### src/rtl/hazard_ctrl_if.sv
// Pipeline <-> hazard sequencer bundle: hazard events in,
// stage enables/flushes and performance counters out.
interface hazard_ctrl_if #(
  parameter int CNT_W = 32
);
  logic [4:0]       id_rs1;
  logic [4:0]       id_rs2;
  logic             id_uses_rs1;
  logic             id_uses_rs2;
  logic [4:0]       ex_rd;
  logic             ex_mem_rd;
  logic             ex_branch_taken;
  logic             dmem_req;
  logic             dmem_ready;
  logic             pc_en;
  logic             if_id_en;
  logic             if_id_flush;
  logic             id_ex_en;
  logic             id_ex_flush;
  logic             ex_mem_en;
  logic             mem_wb_flush;
  logic             halted;
  logic [CNT_W-1:0] stall_cnt;
  logic [CNT_W-1:0] flush_cnt;

  modport master (
    output id_rs1, id_rs2, id_uses_rs1, id_uses_rs2,
    output ex_rd, ex_mem_rd, ex_branch_taken,
    output dmem_req, dmem_ready,
    input  pc_en, if_id_en, if_id_flush, id_ex_en,
    input  id_ex_flush, ex_mem_en, mem_wb_flush,
    input  halted, stall_cnt, flush_cnt
  );

  modport slave (
    input  id_rs1, id_rs2, id_uses_rs1, id_uses_rs2,
    input  ex_rd, ex_mem_rd, ex_branch_taken,
    input  dmem_req, dmem_ready,
    output pc_en, if_id_en, if_id_flush, id_ex_en,
    output id_ex_flush, ex_mem_en, mem_wb_flush,
    output halted, stall_cnt, flush_cnt
  );
endinterface

### src/rtl/hazard_ctrl.sv
// Stall/flush sequencer for the 5-stage pipeline: load-use,
// taken-branch and data-memory-wait handling with timeout halt.
module hazard_ctrl #(
  parameter int MAX_WAIT = 16,
  parameter int CNT_W    = 32
) (
  input logic         clk,
  input logic         rst,
  hazard_ctrl_if.slave hz
);

  typedef enum logic [1:0] {
    RUN,
    MEM_WAIT,
    HALT
  } state_t;

  state_t           state, state_n;
  logic [7:0]       wcnt, wcnt_n;
  logic             halted, halted_n;
  logic [CNT_W-1:0] stall_cnt, flush_cnt;

  logic freeze, lu, hit1, hit2;
  logic pc_en, if_id_en, if_id_flush;
  logic id_ex_en, id_ex_flush;
  logic ex_mem_en, mem_wb_flush;

  assign freeze = hz.dmem_req & ~hz.dmem_ready;
  assign hit1   = hz.id_uses_rs1 & (hz.id_rs1 == hz.ex_rd);
  assign hit2   = hz.id_uses_rs2 & (hz.id_rs2 == hz.ex_rd);
  assign lu     = hz.ex_mem_rd & (hz.ex_rd != 5'd0)
                & (hit1 | hit2);

  always_comb begin
    state_n      = state;
    wcnt_n       = wcnt;
    halted_n     = halted;
    pc_en        = 1'b1;
    if_id_en     = 1'b1;
    if_id_flush  = 1'b0;
    id_ex_en     = 1'b1;
    id_ex_flush  = 1'b0;
    ex_mem_en    = 1'b1;
    mem_wb_flush = 1'b0;
    if (rst) begin
      pc_en     = 1'b0;
      if_id_en  = 1'b0;
      id_ex_en  = 1'b0;
      ex_mem_en = 1'b0;
    end else begin
      unique case (state)
        HALT: begin
          pc_en        = 1'b0;
          if_id_en     = 1'b0;
          id_ex_en     = 1'b0;
          ex_mem_en    = 1'b0;
          mem_wb_flush = 1'b1;
        end
        RUN, MEM_WAIT: begin
          if (freeze) begin
            pc_en        = 1'b0;
            if_id_en     = 1'b0;
            id_ex_en     = 1'b0;
            ex_mem_en    = 1'b0;
            mem_wb_flush = 1'b1;
          end else if (hz.ex_branch_taken) begin
            if_id_flush = 1'b1;
            id_ex_flush = 1'b1;
          end else if (lu) begin
            pc_en       = 1'b0;
            if_id_en    = 1'b0;
            id_ex_flush = 1'b1;
          end
          // ready on the last wait cycle beats the timeout
          if (state == RUN) begin
            if (freeze) begin
              state_n = MEM_WAIT;
              wcnt_n  = 8'd1;
            end
          end else if (!freeze) begin
            state_n = RUN;
            wcnt_n  = 8'd0;
          end else if (wcnt == 8'(MAX_WAIT - 1)) begin
            state_n  = HALT;
            halted_n = 1'b1;
          end else begin
            wcnt_n = wcnt + 8'd1;
          end
        end
        default: state_n = RUN;
      endcase
    end
  end

  always_ff @(posedge clk) begin
    if (rst) begin
      state     <= RUN;
      wcnt      <= 8'd0;
      halted    <= 1'b0;
      stall_cnt <= '0;
      flush_cnt <= '0;
    end else begin
      state  <= state_n;
      wcnt   <= wcnt_n;
      halted <= halted_n;
      if (state != HALT && !pc_en)
        stall_cnt <= stall_cnt + 1'b1;
      if (if_id_flush)
        flush_cnt <= flush_cnt + 1'b1;
    end
  end

  assign hz.pc_en        = pc_en;
  assign hz.if_id_en     = if_id_en;
  assign hz.if_id_flush  = if_id_flush;
  assign hz.id_ex_en     = id_ex_en;
  assign hz.id_ex_flush  = id_ex_flush;
  assign hz.ex_mem_en    = ex_mem_en;
  assign hz.mem_wb_flush = mem_wb_flush;
  assign hz.halted       = halted;
  assign hz.stall_cnt    = stall_cnt;
  assign hz.flush_cnt    = flush_cnt;

endmodule

### src/flat_wrapper.sv
// flat-port wrapper written by rule: the top's interface ports become plain ports
module hazard_ctrl_flat 
#(
  parameter int MAX_WAIT = 16,
  parameter int CNT_W    = 32
)
  (clk, rst, hz_id_rs1, hz_id_rs2, hz_id_uses_rs1, hz_id_uses_rs2, hz_ex_rd, hz_ex_mem_rd, hz_ex_branch_taken, hz_dmem_req, hz_dmem_ready, hz_pc_en, hz_if_id_en, hz_if_id_flush, hz_id_ex_en, hz_id_ex_flush, hz_ex_mem_en, hz_mem_wb_flush, hz_halted, hz_stall_cnt, hz_flush_cnt);
  hazard_ctrl_if #(.CNT_W(CNT_W)) hz_i ();
  input logic clk;
  input logic rst;
  input wire logic [$bits(hz_i.id_rs1)-1:0] hz_id_rs1;
  input wire logic [$bits(hz_i.id_rs2)-1:0] hz_id_rs2;
  input wire logic [$bits(hz_i.id_uses_rs1)-1:0] hz_id_uses_rs1;
  input wire logic [$bits(hz_i.id_uses_rs2)-1:0] hz_id_uses_rs2;
  input wire logic [$bits(hz_i.ex_rd)-1:0] hz_ex_rd;
  input wire logic [$bits(hz_i.ex_mem_rd)-1:0] hz_ex_mem_rd;
  input wire logic [$bits(hz_i.ex_branch_taken)-1:0] hz_ex_branch_taken;
  input wire logic [$bits(hz_i.dmem_req)-1:0] hz_dmem_req;
  input wire logic [$bits(hz_i.dmem_ready)-1:0] hz_dmem_ready;
  output wire logic [$bits(hz_i.pc_en)-1:0] hz_pc_en;
  output wire logic [$bits(hz_i.if_id_en)-1:0] hz_if_id_en;
  output wire logic [$bits(hz_i.if_id_flush)-1:0] hz_if_id_flush;
  output wire logic [$bits(hz_i.id_ex_en)-1:0] hz_id_ex_en;
  output wire logic [$bits(hz_i.id_ex_flush)-1:0] hz_id_ex_flush;
  output wire logic [$bits(hz_i.ex_mem_en)-1:0] hz_ex_mem_en;
  output wire logic [$bits(hz_i.mem_wb_flush)-1:0] hz_mem_wb_flush;
  output wire logic [$bits(hz_i.halted)-1:0] hz_halted;
  output wire logic [$bits(hz_i.stall_cnt)-1:0] hz_stall_cnt;
  output wire logic [$bits(hz_i.flush_cnt)-1:0] hz_flush_cnt;
  assign hz_i.id_rs1 = hz_id_rs1;
  assign hz_i.id_rs2 = hz_id_rs2;
  assign hz_i.id_uses_rs1 = hz_id_uses_rs1;
  assign hz_i.id_uses_rs2 = hz_id_uses_rs2;
  assign hz_i.ex_rd = hz_ex_rd;
  assign hz_i.ex_mem_rd = hz_ex_mem_rd;
  assign hz_i.ex_branch_taken = hz_ex_branch_taken;
  assign hz_i.dmem_req = hz_dmem_req;
  assign hz_i.dmem_ready = hz_dmem_ready;
  assign hz_pc_en = hz_i.pc_en;
  assign hz_if_id_en = hz_i.if_id_en;
  assign hz_if_id_flush = hz_i.if_id_flush;
  assign hz_id_ex_en = hz_i.id_ex_en;
  assign hz_id_ex_flush = hz_i.id_ex_flush;
  assign hz_ex_mem_en = hz_i.ex_mem_en;
  assign hz_mem_wb_flush = hz_i.mem_wb_flush;
  assign hz_halted = hz_i.halted;
  assign hz_stall_cnt = hz_i.stall_cnt;
  assign hz_flush_cnt = hz_i.flush_cnt;
  hazard_ctrl #(.MAX_WAIT(MAX_WAIT), .CNT_W(CNT_W)) u_core (.clk(clk), .rst(rst), .hz(hz_i));
endmodule
### config.mk
export PLATFORM = ihp-sg13g2
export DESIGN_NAME = hazard_ctrl_flat
export DESIGN_NICKNAME = d
export VERILOG_FILES = /design/src/rtl/hazard_ctrl_if.sv /design/src/rtl/hazard_ctrl.sv /design/src/flat_wrapper.sv
export SDC_FILE = /design/constraint.sdc
export NUM_CORES = 1
export LEC_CHECK = 0
export ABC_AREA = 1
export BUFFER_PORTS_ARGS = -buffer_cell sg13g2_buf_2
export CAP_MARGIN = 20
export CORE_UTILIZATION = 55
export CTS_CLUSTER_SIZE = 8
export DETAILED_ROUTE_END_ITERATION = 16
export HOLD_SLACK_MARGIN = 0.08
export PLACE_DENSITY = 0.88
export SETUP_SLACK_MARGIN = 0.05
export SYNTH_ARGS = -nofsm -noshare
export SYNTH_HDL_FRONTEND = slang
export SYNTH_SLANG_ARGS = --single-unit
### constraint.sdc
create_clock -name clk -period 4.6 [get_ports clk]
set_clock_uncertainty 0.1 [all_clocks]
set_input_delay 1.38 -clock clk [delete_from_list [all_inputs] [get_ports clk]]
set_output_delay 1.38 -clock clk [all_outputs]
set_load 0.02 [all_outputs]
### ihp-sg13g2_excerpts/config.mk
# Some lines of ihp-sg13g2/config.mk
# A value set with ?= is a default, which the design's own settings replace.
export DONT_USE_CELLS += \
sg13g2_lgcp_1 \
sg13g2_sighold \
sg13g2_slgcp_1 \
sg13g2_dfrbp_2
export IO_PLACER_V ?= Metal2
export IO_PLACER_H ?= Metal3
export CORE_MARGIN ?= 17.5
export PLACE_DENSITY ?= 0.65
export MIN_ROUTING_LAYER    ?= Metal2
export MAX_ROUTING_LAYER    ?= Metal5
### ihp-sg13g2_excerpts/tech.lef
# Some lines of ihp-sg13g2/lef/sg13g2_tech.lef
LAYER Metal2
  TYPE ROUTING ;
  DIRECTION VERTICAL ;
  PITCH 0.48 ;
  WIDTH 0.20 ;
END Metal2
LAYER Metal3
  TYPE ROUTING ;
  DIRECTION HORIZONTAL ;
  PITCH 0.42 ;
  WIDTH 0.20 ;
END Metal3
LAYER Metal4
  TYPE ROUTING ;
  DIRECTION VERTICAL ;
  PITCH 0.48 ;
  WIDTH 0.20 ;
END Metal4
LAYER Metal5
  TYPE ROUTING ;
  DIRECTION HORIZONTAL ;
  PITCH 0.42 ;
  WIDTH 0.20 ;
END Metal5
# Some lines of ihp-sg13g2/lef/sg13g2_stdcell.lef
SITE CoreSite
  CLASS CORE ;
  SIZE 0.48 BY 3.78 ;
END CoreSite
### ihp-sg13g2_excerpts/setRC.tcl
# Some lines of ihp-sg13g2/setRC.tcl
# Resistance in kohm and capacitance in pF, per um of wire. Final timing uses extracted values instead.
set_layer_rc -layer Metal2 -resistance 2.53519E-03 -capacitance 1.69121E-04
set_layer_rc -layer Metal3 -resistance 1.54329E-03 -capacitance 1.82832E-04
set_layer_rc -layer Metal4 -resistance 6.31424E-04 -capacitance 1.66454E-04
set_layer_rc -layer Metal5 -resistance 6.84051E-04 -capacitance 8.57431E-05
set_wire_rc -signal -resistance 2.07259E-03 -capacitance 1.73072E-04
set_wire_rc -clock -resistance 2.48603E-03 -capacitance 1.44812E-04
### ihp-sg13g2_excerpts/cells.lib
/* An excerpt, not the whole library; the values are those that the flow read. It holds, for a
   selection of cell families, the type with the most instances after synthesis of the first run.
   Some cells of the worst setup path after synthesis of the first run are included. Some of that
   path's arcs have their delay table, with only the index points near the path's slews and loads.
   Everything else is left out. */
/* ihp-sg13g2/lib/sg13g2_stdcell_typ_1p20V_25C.lib */
library (sg13g2_stdcell_typ_1p20V_25C) {
  delay_model : table_lookup;
  capacitive_load_unit (1,pf);
  leakage_power_unit : "1pW";
  time_unit : "1ns";
  voltage_unit : "1V";
  input_threshold_pct_fall : 50;
  input_threshold_pct_rise : 50;
  nom_temperature : 25;
  nom_voltage : 1.2;
  output_threshold_pct_fall : 50;
  output_threshold_pct_rise : 50;
  slew_lower_threshold_pct_fall : 20;
  slew_lower_threshold_pct_rise : 20;
  slew_upper_threshold_pct_fall : 80;
  slew_upper_threshold_pct_rise : 80;
  operating_conditions (sg13g2_stdcell_typ_1p20V_25C) {
    process : 1;
    temperature : 25;
    voltage : 1.2;
  }
  lu_table_template (TIMING_DELAY_7x7ds1) {
    variable_1 : input_net_transition;
    variable_2 : total_output_net_capacitance;
  }
  cell (sg13g2_a21oi_1) {
    area : 9.072;
    cell_leakage_power : 114.477;
    pin (Y) {
      direction : "output";
      function : "!((A1*A2)+B1)";
      max_capacitance : 0.3;
    }
    pin (A1) {
      direction : "input";
      capacitance : 0.00301392;
      rise_capacitance : 0.00298592;
      fall_capacitance : 0.00304192;
    }
    pin (A2) {
      direction : "input";
      capacitance : 0.00304949;
      rise_capacitance : 0.00309582;
      fall_capacitance : 0.00300316;
    }
    pin (B1) {
      direction : "input";
      capacitance : 0.00287829;
      rise_capacitance : 0.0029488;
      fall_capacitance : 0.00280779;
    }
  }
  cell (sg13g2_and2_1) {
    area : 9.072;
    pin (X) {
      direction : "output";
      function : "(A*B)";
      max_capacitance : 0.3;
      timing () {
        related_pin : "B";
        timing_sense : positive_unate;
        timing_type : combinational;
        cell_rise (TIMING_DELAY_7x7ds1) {
          index_1 ("0.0966, 0.174, 0.3294");
          index_2 ("0.001, 0.0234, 0.039");
          values ( \
            "0.101782, 0.171414, 0.21506", \
            "0.12286, 0.19369, 0.237393", \
            "0.153264, 0.226618, 0.270243" \
          );
        }
      }
    }
    pin (A) {
      direction : "input";
      capacitance : 0.00254256;
      rise_capacitance : 0.00254437;
      fall_capacitance : 0.00254074;
    }
    pin (B) {
      direction : "input";
      capacitance : 0.00253612;
      rise_capacitance : 0.0025895;
      fall_capacitance : 0.00248274;
    }
  }
  cell (sg13g2_buf_1) {
    area : 7.2576;
    pin (X) {
      direction : "output";
      function : "A";
      max_capacitance : 0.3;
      timing () {
        related_pin : "A";
        timing_sense : positive_unate;
        timing_type : combinational;
        cell_rise (TIMING_DELAY_7x7ds1) {
          index_1 ("0.0186, 0.0966, 0.174, 0.3294");
          index_2 ("0.001, 0.0234");
          values ( \
            "0.0497009, 0.115315", \
            "0.0829743, 0.149228", \
            "0.103788, 0.170779", \
            "0.132908, 0.202704" \
          );
        }
      }
    }
    pin (A) {
      direction : "input";
      capacitance : 0.00226339;
      rise_capacitance : 0.00229273;
      fall_capacitance : 0.00223405;
    }
  }
  cell (sg13g2_buf_8) {
    area : 23.5872;
    pin (X) {
      direction : "output";
      function : "A";
      max_capacitance : 2.4;
      timing () {
        related_pin : "A";
        timing_sense : positive_unate;
        timing_type : combinational;
        cell_fall (TIMING_DELAY_7x7ds1) {
          index_1 ("0.0186, 0.0966");
          index_2 ("0.001, 0.1872");
          values ( \
            "0.0630408, 0.128584", \
            "0.100198, 0.166951" \
          );
        }
      }
    }
    pin (A) {
      direction : "input";
      capacitance : 0.00856578;
      rise_capacitance : 0.00870885;
      fall_capacitance : 0.00842272;
    }
  }
  cell (sg13g2_dfrbpq_1) {
    area : 48.9888;
    cell_leakage_power : 510.516;
    pin (Q) {
      direction : "output";
      function : "IQ";
      max_capacitance : 0.3;
    }
    pin (CLK) {
      direction : "input";
      capacitance : 0.00276968;
      rise_capacitance : 0.00296935;
      fall_capacitance : 0.00253673;
    }
    pin (D) {
      direction : "input";
      capacitance : 0.00141962;
      rise_capacitance : 0.00140953;
      fall_capacitance : 0.00142972;
    }
    pin (RESET_B) {
      direction : "input";
      capacitance : 0.00508666;
      rise_capacitance : 0.00509659;
      fall_capacitance : 0.00507838;
    }
    ff (IQ,IQN) {
      clear : "RESET_B'";
      clocked_on : "CLK";
      next_state : "D";
    }
  }
  cell (sg13g2_inv_1) {
    area : 5.4432;
    cell_leakage_power : 63.0032;
    pin (Y) {
      direction : "output";
      function : "!(A)";
      max_capacitance : 0.3;
      timing () {
        related_pin : "A";
        timing_sense : negative_unate;
        timing_type : combinational;
        cell_rise (TIMING_DELAY_7x7ds1) {
          index_1 ("0.0186, 0.0966");
          index_2 ("0.001, 0.0234, 0.039");
          values ( \
            "0.0205647, 0.0848969, 0.128137", \
            "0.0398334, 0.127379, 0.172342" \
          );
        }
      }
    }
    pin (A) {
      direction : "input";
      capacitance : 0.00286745;
      rise_capacitance : 0.0029192;
      fall_capacitance : 0.00281571;
    }
  }
  cell (sg13g2_nand2_1) {
    area : 7.2576;
    cell_leakage_power : 81.2456;
    pin (Y) {
      direction : "output";
      function : "!(A*B)";
      max_capacitance : 0.3;
      timing () {
        related_pin : "B";
        timing_sense : negative_unate;
        timing_type : combinational;
        cell_fall (TIMING_DELAY_7x7ds1) {
          index_1 ("0.0966, 0.174");
          index_2 ("0.001, 0.0234");
          values ( \
            "0.0596944, 0.16506", \
            "0.0739712, 0.196359" \
          );
        }
      }
    }
    pin (A) {
      direction : "input";
      capacitance : 0.00288593;
      rise_capacitance : 0.00292764;
      fall_capacitance : 0.00284422;
    }
    pin (B) {
      direction : "input";
      capacitance : 0.00297812;
      rise_capacitance : 0.00309603;
      fall_capacitance : 0.0028602;
    }
  }
  cell (sg13g2_nor2_1) {
    area : 7.2576;
    cell_leakage_power : 82.9235;
    pin (Y) {
      direction : "output";
      function : "!(A+B)";
      max_capacitance : 0.3;
    }
    pin (A) {
      direction : "input";
      capacitance : 0.00304068;
      rise_capacitance : 0.00301218;
      fall_capacitance : 0.00306918;
    }
    pin (B) {
      direction : "input";
      capacitance : 0.00291906;
      rise_capacitance : 0.00299277;
      fall_capacitance : 0.00284534;
    }
  }
}
---- Word-level counts from Yosys, hierarchy flattened ----
Cells that the tools add are included.
word-level totals
  bits in registers ....................... 75
  bits in latches ......................... 0
  bits in writable memories ............... 0
  ROM bits ................................ 0
  word-level logic and storage cells ...... 64
  memories ................................ 0
cells by class
  add/sub/neg operators ................... 3
  multiply operators ...................... 0
  div/mod/pow operators ................... 0
  order comparisons ....................... 0
  eq/ne operators ......................... 10
  shifts and indexed selects .............. 0
  mux-type cells .......................... 29
  bitwise gates (word level) .............. 9
  reduce and logical (&&, ||, !) cells .... 8
operators by type and width
  operator                                                               number
  32-bit by 1-bit adder with 32-bit output, second input constant        2
  8-bit two-way mux                                                      4
  1-bit two-way mux                                                      17
  5-bit equality test                                                    2
  8-bit by 1-bit adder with 8-bit output, second input constant          1
  8-bit by 4-bit equality test with 1-bit output, second input constant  1
  2-bit two-way mux                                                      4
  1-bit case mux with 2 select lines                                     3
  3-bit AND reduction                                                    2
  1-bit bitwise AND                                                      5
  5-bit nonzero test                                                     1
  4-bit != test, second input constant                                   1
  2-bit case mux with 2 select lines                                     1
  4-bit AND reduction                                                    1
  3-bit by 2-bit != test with 1-bit output, second input constant        1
  3-bit != test, second input constant                                   1
  1-bit inverter                                                         3
  2-bit by 1-bit equality test with 1-bit output, second input constant  1
  2-bit equality test, second input constant                             1
  2-bit zero test                                                        1
  2-bit by 1-bit != test with 1-bit output, second input constant        1
  2-bit != test, second input constant                                   1
  2-bit OR reduction                                                     1
  1-bit logical AND                                                      1
  other kinds (2)                                                        2

---- Depth between registers and ports, before layout ----
Gate-level depths: netlist of the first run.
  depth after elaboration ................. 11
  gate-level depth with buffers ........... 23
  depth with buffers taken out ............ 23

---- Worst setup path after synthesis of the first run ----
Ideal clock, no wire load.
  path kind ............................... input-to-output
  start ................................... input port rst
  end ..................................... output port hz_pc_en
  data arrival time ....................... 2.066 ns
  slack ................................... 1.054 ns
  cell stages on the path ................. 6
  path buffers ............................ 2
  cells stage by stage .................... buf_8 -> inv_1 -> and2_1 -> nand2_1 -> inv_1 -> buf_1
on the way
  cells in the longest elaborated chain, start to end .. 1
ends and longest elaborated chain
  element            line                RTL
  from (decl)        flat_wrapper.sv:10  input logic rst;
  1-bit two-way mux  -
  to (decl)          flat_wrapper.sv:20  output wire logic [$bits(hz_i.pc_en)-1:0] hz_pc_en;
No other way between the ends.

---- Worst setup path in the final report of the first run ----
  start ................................... input port hz_ex_rd[1]
  end ..................................... output port hz_pc_en
on the way
  cells in the longest elaborated chain, start to end .. 9
  elaborated cells between the ends (all ways) .. 13
  classes of those cells .................. 2 x eq/ne; 5 x mux; 5 x bitwise; 1 x reduce/logical
ends and longest elaborated chain
  element                                        line                                  RTL
  from (decl)                                    flat_wrapper.sv:15                    input wire logic [$bits(hz_i.ex_rd)-1:0] hz_ex_rd;
  5-bit equality test, on equally long branches  hazard_ctrl.sv:29, hazard_ctrl.sv:30
  1-bit bitwise AND, on equally long branches    hazard_ctrl.sv:29, hazard_ctrl.sv:30
  1-bit bitwise OR                               hazard_ctrl.sv:32                     & (hit1 | hit2);
  1-bit bitwise AND (*)                          hazard_ctrl.sv:32
  1-bit two-way mux (*)                          hazard_ctrl.sv:69                     end else if (lu) begin
  1-bit two-way mux (*)                          hazard_ctrl.sv:66                     end else if (hz.ex_branch_taken) begin
  1-bit two-way mux (*)                          hazard_ctrl.sv:60                     if (freeze) begin
  1-bit case mux with 2 select lines (*)         hazard_ctrl.sv:51                     unique case (state)
  1-bit two-way mux (*)                          hazard_ctrl.sv:45                     if (rst) begin
Mark *: on every way between the ends. The rest lies on a longest branch, timed or not.

---- Use of the excerpt's cells after synthesis of the first run ----
instances and area
  cell              number  total area (um^2)
  nor2_1            88      638.7
  dfrbpq_1          75      3674.2
  inv_1             66      359.3
  nand2_1           45      326.6
  a21oi_1           17      154.2
  buf_1             8       58.1
  and2_1            2       18.1
  buf_8             1       23.6
  other types (17)  160     1578.5
  all cells         462     6831.2

---- Cell delays on the worst setup path before layout of the first run ----
Ideal clock, no wire load.
launch
  path kind ............................... input-to-output
  input arrival ........................... 1.3800 ns
arc by arc
  cell     timing arc  edge in and out  input transition (ns)  output load (pF)  cell delay (ns)
  buf_8    A->X        fall->fall       0.0000                 0.0276            0.0635
  inv_1    A->Y        fall->rise       0.0253                 0.0278            0.1007
  and2_1   B->X        rise->rise       0.1191                 0.0254            0.1834
  nand2_1  B->Y        rise->fall       0.1137                 0.0057            0.0855
  inv_1    A->Y        fall->rise       0.0543                 0.0253            0.1097
  buf_1    A->X        rise->rise       0.1124                 0.0200            0.1436
at the end point
  data arrival time ....................... 2.0664 ns
  data required time ...................... 3.1200 ns
  slack ................................... 1.0536 ns

==> flow_metrics.py, run 1 <==
metrics = {
    "status": {
        "status": "finished with violations",
        "failed_checks": "fanout limit",
    },
    "logic_synthesis": {
        "post-synth-top-count-cell": "sg13g2_nor2_1",
        "synth_warnings": 1,
        "synth_seq_cells": 75,
        "seq_area_frac_synth_pct": 53.78,
        "netlist.top_cell.by_area": "sg13g2_dfrbpq_1",
        "synthCells": 462,
        "synth.top_cell.area_share_pct": 53.78,
        "postSynthAreaPerCell_sq_um": 14.79,
        "synth.cells.most_frequent": "sg13g2_nor2_1 (88), sg13g2_dfrbpq_1 (75), sg13g2_nor3_1 (67)",
        "synthFlopType": "sg13g2_dfrbpq_1",
        "largest_cells_by_area_after_synthesis": "sg13g2_dfrbpq_1 (54%), sg13g2_nor2_1 (9.3%), sg13g2_nor3_1 (8.9%)",
        "netlist_area_sq_mm": 0.006831,
        "yosys.cell_types.count": 25,
    },
    "finish": {
        "nFillCells": 605,
        "syn_to_final_growth_pct": 26.35,
        "insertedDiodeCount": 0,
        "layout.cells.non_filler": 653,
        "post_route_cells_drive_above_1_share_pct": 20.37,
        "final_nets": 673,
    },
    "timing": {
        "slew_worst_pin_ns": 0.3112,
        "share_of_the_clock_period_used_by_the_worst_path_after_layout_pct": 79.02,
        "slew_violations": 0,
        "final.min_clock_period_ns": 3.635,
        "highest_clock_rate_mhz": 275.1,
        "finalSetupTns_ns": 0,
        "finalHoldWorstSlack_ns": 0.2033,
        "worst_slew_margin_rel_pct": 87.59,
        "fanout_violations": 1,
        "final_hold_viol_count": 0,
        "grt_setup_unrepaired": "false",
        "setup_viol_count_final": 0,
    },
    "floorplan": {
        "pin_count": 95,
        "fp.dieArea_sq_mm": 0.02145,
        "die_x_um": 146.4,
        "rows": 29,
        "tap-cell-count": 0,
        "die-height_um": 146.4,
        "floorplan.core_area_sq_mm": 0.01215,
        "initial_core_util_pct": 56.20,
    },
    "worst_setup_path": {
        "cpPeakStageDelay_ns": 0.11,
        "setup.worst_path.start_class": "input port",
        "r2r_start": "u_core.hz.stall_cnt[1]$_SDFFE_PP0P_",
        "worstSetupPathType": "in -> out",
        "worst_path_cell_with_the_longest_stage_delay": "sg13g2_buf_2",
        "path_common_cell": "sg13g2_nand2_1",
        "setup.worst_path.end_class": "primary output",
        "cell_depth_of_the_worst_flop_to_flop_path": 14,
        "worst_setup_path_startpoint": "hz_ex_rd[1]",
        "worstPathCellList": "buf_2 -> inv_1 -> nand2_1 -> nand2_1 -> nor2_1 -> nand3_1 -> nand2_1 -> nand3_1 -> nand2_1 -> inv_1 -> buf_2",
        "critical_path_peak_fanout": 5,
        "worstPathArrival_ns": 2.15,
        "critical_path_required_ns": 3.12,
    },
    "global_routing": {
        "grt-ovfl-total": 0,
        "first_global_vias": 3331,
        "track_usage_pct": 8.298,
        "grt_first_pass_wirelength_um": 20340,
        "antenna_found_initial": 0,
        "maximum_number_of_pins_on_one_net_before_global_route_repair": 17,
    },
    "clocking": {
        "insertion_delay_ns": 0.33,
        "cts_post_setup_buffers_inserted": 0,
        "htree_num_levels": 4,
        "cts.sink_count": 75,
        "numCtsBuffers": 17,
        "cts_resized": 0,
        "cts-root-to-sink-buffers": 2,
        "clkTransAtPathRegs_ns": 0.03,
        "holdBufCountCts": 0,
        "root_buffer": "sg13g2_buf_4",
        "tritoncts": "done",
    },
    "routing": {
        "post-route-drc-count": 0,
        "detail_route.wirelength_um": 12740,
        "vias": 3384,
        "first_pass_detailed_route_iteration_total": 4,
        "antenna_left": 0,
        "drt_iter0_markers": 230,
        "routed_wire_length_per_instance_um": 19.51,
        "routed_via_density": 5.182,
    },
    "placed_design": {
        "placedCellCount": 631,
        "finalWeightedCongestion": 0.4948,
        "port_buffers": 94,
        "dp_hpwl_um": 10450,
    },
    "power": {
        "power.share.switching_pct": 14.81,
        "vdd.ir_drop.worst_v": 0.004469,
        "comb_power_share_pct": 3.8,
        "power_leakage_nw": 260.5,
        "clock_network_fraction_of_total_power_pct": 31.4,
        "cell_internal_pwr_mw": 1.169,
        "sequentialPowerShare_pct": 64.8,
        "total_switching_power_mw": 0.2034,
        "p_per_area_mw_per_mm2": 159.0,
    },
    "min_path": {
        "holdCritPathClass": "reg -> reg",
        "whs_path_depth": 2,
        "hold_path_startpoint": "u_core.hz.flush_cnt[23]$_SDFFE_PP0P_",
    },
    "flow_run": {
        "max_cap_viol_count": 0,
    },
}
layout make-up:
| class | count | area, sq um | share of cell area (%) |
|---|---|---|---|
| multi-input cells | 307 | 2676 | 31.01 |
| repair buffers | 104 | 925.3 | 10.72 |
| clock buffers | 17 | 391.9 | 4.541 |
| tie cells | 75 | 544.3 | 6.306 |
| inverters | 70 | 391.9 | 4.541 |
| clock inverters | 5 | 27.22 | 0.3153 |
| flip-flops and latches | 75 | 3674 | 42.57 |
through the flow:
stage / power, mW / setup WS [ns] / instance area, sq um / util (%)
6_report: 1.373 / 0.9653 / 8631 / 71.01
5_1_grt: 1.415 / 0.8267 / 8631 / 71.01
4_1_cts: 1.382 / 0.9521 / 8631 / 71.01
3_5_place_dp: 0.9490 / 0.9423 / 8212 / 67.56
3_3_place_gp: 0.9468 / 0.9920 / 8212 / 67.56
2_1_floorplan: 0.9297 / 1.054 / 7368 / -
flip-flops by register name, summed over array words and instances, names as in the netlist:
signal	cells
u_core.hz.flush_cnt	32
u_core.wcnt	8
u_core.hz.stall_cnt	32
u_core.state	2
u_core.hz.halted	1
metal layers:
metal	track usage (%)	routed length, um	vias to the layer above
Metal4	0	403	0
Metal3	11.91	5132	79
Metal2	22.63	7203	1469
Metal1	-	-	1836
Metal5	0	0	-
cells in the final DEF (no fill, tap or decap), types with 5 or more instances in the layout:
| cell type | instances |
|---|---|
| sg13g2_buf_1 | 10 |
| sg13g2_nor3_1 | 67 |
| sg13g2_nand2_2 | 8 |
| sg13g2_inv_1 | 71 |
| sg13g2_dfrbpq_1 | 75 |
| sg13g2_nand2_1 | 45 |
| sg13g2_nor2_1 | 88 |
| sg13g2_buf_8 | 16 |
| sg13g2_nand3_1 | 14 |
| sg13g2_buf_2 | 94 |
| sg13g2_nand4_1 | 9 |
| sg13g2_nand2b_1 | 7 |
| sg13g2_tiehi | 75 |
| sg13g2_a21oi_1 | 17 |
| sg13g2_nor2b_2 | 5 |
| sg13g2_nor2b_1 | 24 |
| sg13g2_o21ai_1 | 5 |
critical path: cells and delay by family:
family                 cells  cell delay [ns]
AND/OR/NAND/NOR            7             0.48
buffers and inverters      4             0.29
final timing paths:
check,to,slack [ns]
worst min register to register,u_core.hz.flush_cnt[23]$_SDFFE_PP0P_,0.20
worst min-delay path,u_core.hz.flush_cnt[23]$_SDFFE_PP0P_,0.20
worst max register to register,u_core.hz.stall_cnt[29]$_SDFFE_PP0P_,2.25
worst max-delay path,hz_pc_en,0.97
power groups by stage:
stage | Sequential, mW | Clock [mW] | Combinational (mW)
2_1_floorplan | 0.899 | 0 | 0.0306
3_3_place_gp | 0.898 | 0 | 0.0487
3_5_place_dp | 0.898 | 0 | 0.0508
4_1_cts | 0.889 | 0.442 | 0.0509
5_1_grt | 0.889 | 0.467 | 0.0587
6_report | 0.889 | 0.431 | 0.0523
cell families after synthesis:
| family | count (synthesis) | synth area share, % |
|---|---|---|
| AOI/OAI and AO/OA | 22 | 2.922 |
| xor gates and xnor gates | 4 | 0.8499 |
| buffers and inverters | 79 | 6.932 |
| DFF | 75 | 53.78 |
| other | 1 | 0.1062 |
| and+or+nand+nor | 281 | 35.41 |
Power figures use the tool's default switching activity.
==> run 2, diff against run 1 <==
- CORE_UTILIZATION: 55 -> 54
- PLACE_DENSITY: 0.88 -> 0.86
- clock period: 4.6 -> 3.72 ns (I/O delays scaled with it)
==> flow_metrics.py, run 2 (synthesis gave the netlist of run 1 again) <==
metrics = {
    "finish": {
        "layout.cells.non_filler": 653,
        "layout.core_utilization_pct": 70.40,
        "syn_to_final_growth_pct": 26.35,
        "post_route_cells_drive_above_1_share_pct": 20.37,
        "most-common-layout-cells": "sg13g2_buf_2 (94), sg13g2_nor2_1 (88), sg13g2_dfrbpq_1 (75), sg13g2_tiehi (75), sg13g2_inv_1 (71)",
        "nFillCells": 617,
        "final_nets": 673,
        "fin_area_sq_mm": 0.008631,
        "insertedDiodeCount": 0,
        "reg_top3": "u_core.hz.flush_cnt: 32 flops, u_core.hz.stall_cnt: 32 flops, u_core.wcnt: 8 flops",
        "mostFrequentLayoutCell": "sg13g2_buf_2",
    },
    "global_routing": {
        "grt_first_pass_wirelength_um": 20820,
        "track_usage_pct": 8.390,
        "maximum_number_of_pins_on_one_net_before_global_route_repair": 17,
        "grt-ovfl-total": 0,
        "antenna_found_initial": 0,
        "first_global_vias": 3354,
    },
    "routing": {
        "routed_via_density": 5.113,
        "antenna_left": 0,
        "drt_iter0_markers": 166,
        "post-route-drc-count": 0,
        "wl_metal2_um": 7629,
        "metal3WireLength_um": 5019,
        "vias": 3339,
        "wl_metal4_um": 218,
        "detail_route.wirelength_um": 12870,
        "first_pass_detailed_route_iteration_total": 4,
        "routed_wire_length_per_instance_um": 19.70,
    },
    "power": {
        "power.share.switching_pct": 14.81,
        "vdd.ir_drop.worst_v": 0.002294,
        "p_per_area_mw_per_mm2": 196.7,
        "power_leakage_nw": 266.0,
        "total_switching_power_mw": 0.2513,
        "power_mw": 1.697,
        "sequentialPowerShare_pct": 64.8,
        "comb_power_share_pct": 3.8,
        "clock_network_fraction_of_total_power_pct": 31.4,
        "cell_internal_pwr_mw": 1.446,
    },
    "clocking": {
        "tritoncts": "done",
        "clkTransAtPathRegs_ns": 0.03,
        "insertion_delay_ns": 0.33,
        "cts_post_setup_buffers_inserted": 0,
        "cts-root-to-sink-buffers": 2,
        "cts.sink_count": 75,
        "numCtsBuffers": 17,
        "root_buffer": "sg13g2_buf_4",
        "cts_resized": 0,
        "holdBufCountCts": 0,
        "htree_num_levels": 4,
    },
    "placed_design": {
        "finalWeightedCongestion": 0.4926,
        "dp_hpwl_um": 10470,
        "port_buffers": 94,
        "placed_cell_area_sq_mm": 0.008212,
        "detailedPlace.worstSlack_ns": 0.4609,
        "placedCellCount": 631,
    },
    "timing": {
        "fanout_violations": 1,
        "slew_violations": 0,
        "finalHoldWorstSlack_ns": 0.2039,
        "finalSetupTns_ns": 0,
        "worst_slew_margin_rel_pct": 90.12,
        "grt_setup_unrepaired": "false",
        "slew_worst_pin_ns": 0.2477,
        "final.min_clock_period_ns": 3.118,
        "post-route-worst-setup-slack_ns": 0.6024,
        "highest_clock_rate_mhz": 320.8,
        "final_hold_viol_count": 0,
        "setup_viol_count_final": 0,
        "share_of_the_clock_period_used_by_the_worst_path_after_layout_pct": 83.81,
    },
    "status": {
        "failed_checks": "fanout limit",
        "status": "finished with violations",
    },
    "floorplan": {
        "die-height_um": 147.5,
        "rows": 29,
        "floorplan.core_area_sq_mm": 0.01226,
        "pin_count": 95,
        "initial_core_util_pct": 55.72,
        "tap-cell-count": 0,
        "fp.dieArea_sq_mm": 0.02175,
        "die_x_um": 147.5,
    },
    "min_path": {
        "holdCritPathClass": "reg -> reg",
        "whs_path_depth": 2,
    },
    "worst_setup_path": {
        "setup.worst_path.end_class": "primary output",
        "setup.worst_path.start_class": "input port",
        "critical_path_required_ns": 2.50,
        "worstPathArrival_ns": 1.90,
        "cell_depth_of_the_worst_flop_to_flop_path": 20,
        "critical_path_peak_fanout": 5,
        "worstSetupPathType": "in -> out",
    },
    "flow_run": {
        "max_cap_viol_count": 0,
    },
}
## run 2: cell type report
cell class / count / area, sq um / share of cell area, %
Clock buffer: 17 / 391.9 / 4.541
Clock inverter: 5 / 27.22 / 0.3153
Inverter: 70 / 391.9 / 4.541
Multi-Input combinational cell: 307 / 2676 / 31.01
Sequential cell: 75 / 3674 / 42.57
Tie cell: 75 / 544.3 / 6.306
Timing Repair Buffer: 104 / 925.3 / 10.72
## run 2: path summary, 6_finish.rpt
check | end | slack [ns] | start
worst min-delay path | u_core.hz.flush_cnt[23]$_SDFFE_PP0P_ | 0.20 | u_core.hz.flush_cnt[23]$_SDFFE_PP0P_
worst min register to register | u_core.hz.flush_cnt[23]$_SDFFE_PP0P_ | 0.20 | u_core.hz.flush_cnt[23]$_SDFFE_PP0P_
worst max-delay path | hz_pc_en | 0.60 | hz_ex_rd[1]
worst max register to register | u_core.hz.stall_cnt[25]$_SDFFE_PP0P_ | 1.43 | u_core.hz.stall_cnt[2]$_SDFFE_PP0P_
## run 2: metal layers
layer,track usage [%],part of all wire [%]
Metal3,11.69,39
Metal4,0,1.7
Metal2,23.27,59
Metal5,0,0
## run 2: critical path: stages
cell and delay [ns]:
sg13g2_buf_2 0.08, sg13g2_inv_1 0.04, sg13g2_nand2_1 0.04, sg13g2_nand2_1 0.05, sg13g2_nor2_1 0.06, sg13g2_nand3_1 0.08
sg13g2_nand2_1 0.08, sg13g2_nand3_1 0.10, sg13g2_nand2_1 0.08, sg13g2_inv_1 0.07, sg13g2_buf_2 0.11
## run 2: power groups by stage
stage	combinational (mW)	clock, mW	sequential (mW)
after floorplan	0.0378	0	1.11
after global placement	0.0605	0	1.11
after detailed placement	0.0627	0	1.11
after CTS	0.0631	0.546	1.10
after global routing	0.0730	0.583	1.10
final	0.0650	0.533	1.10
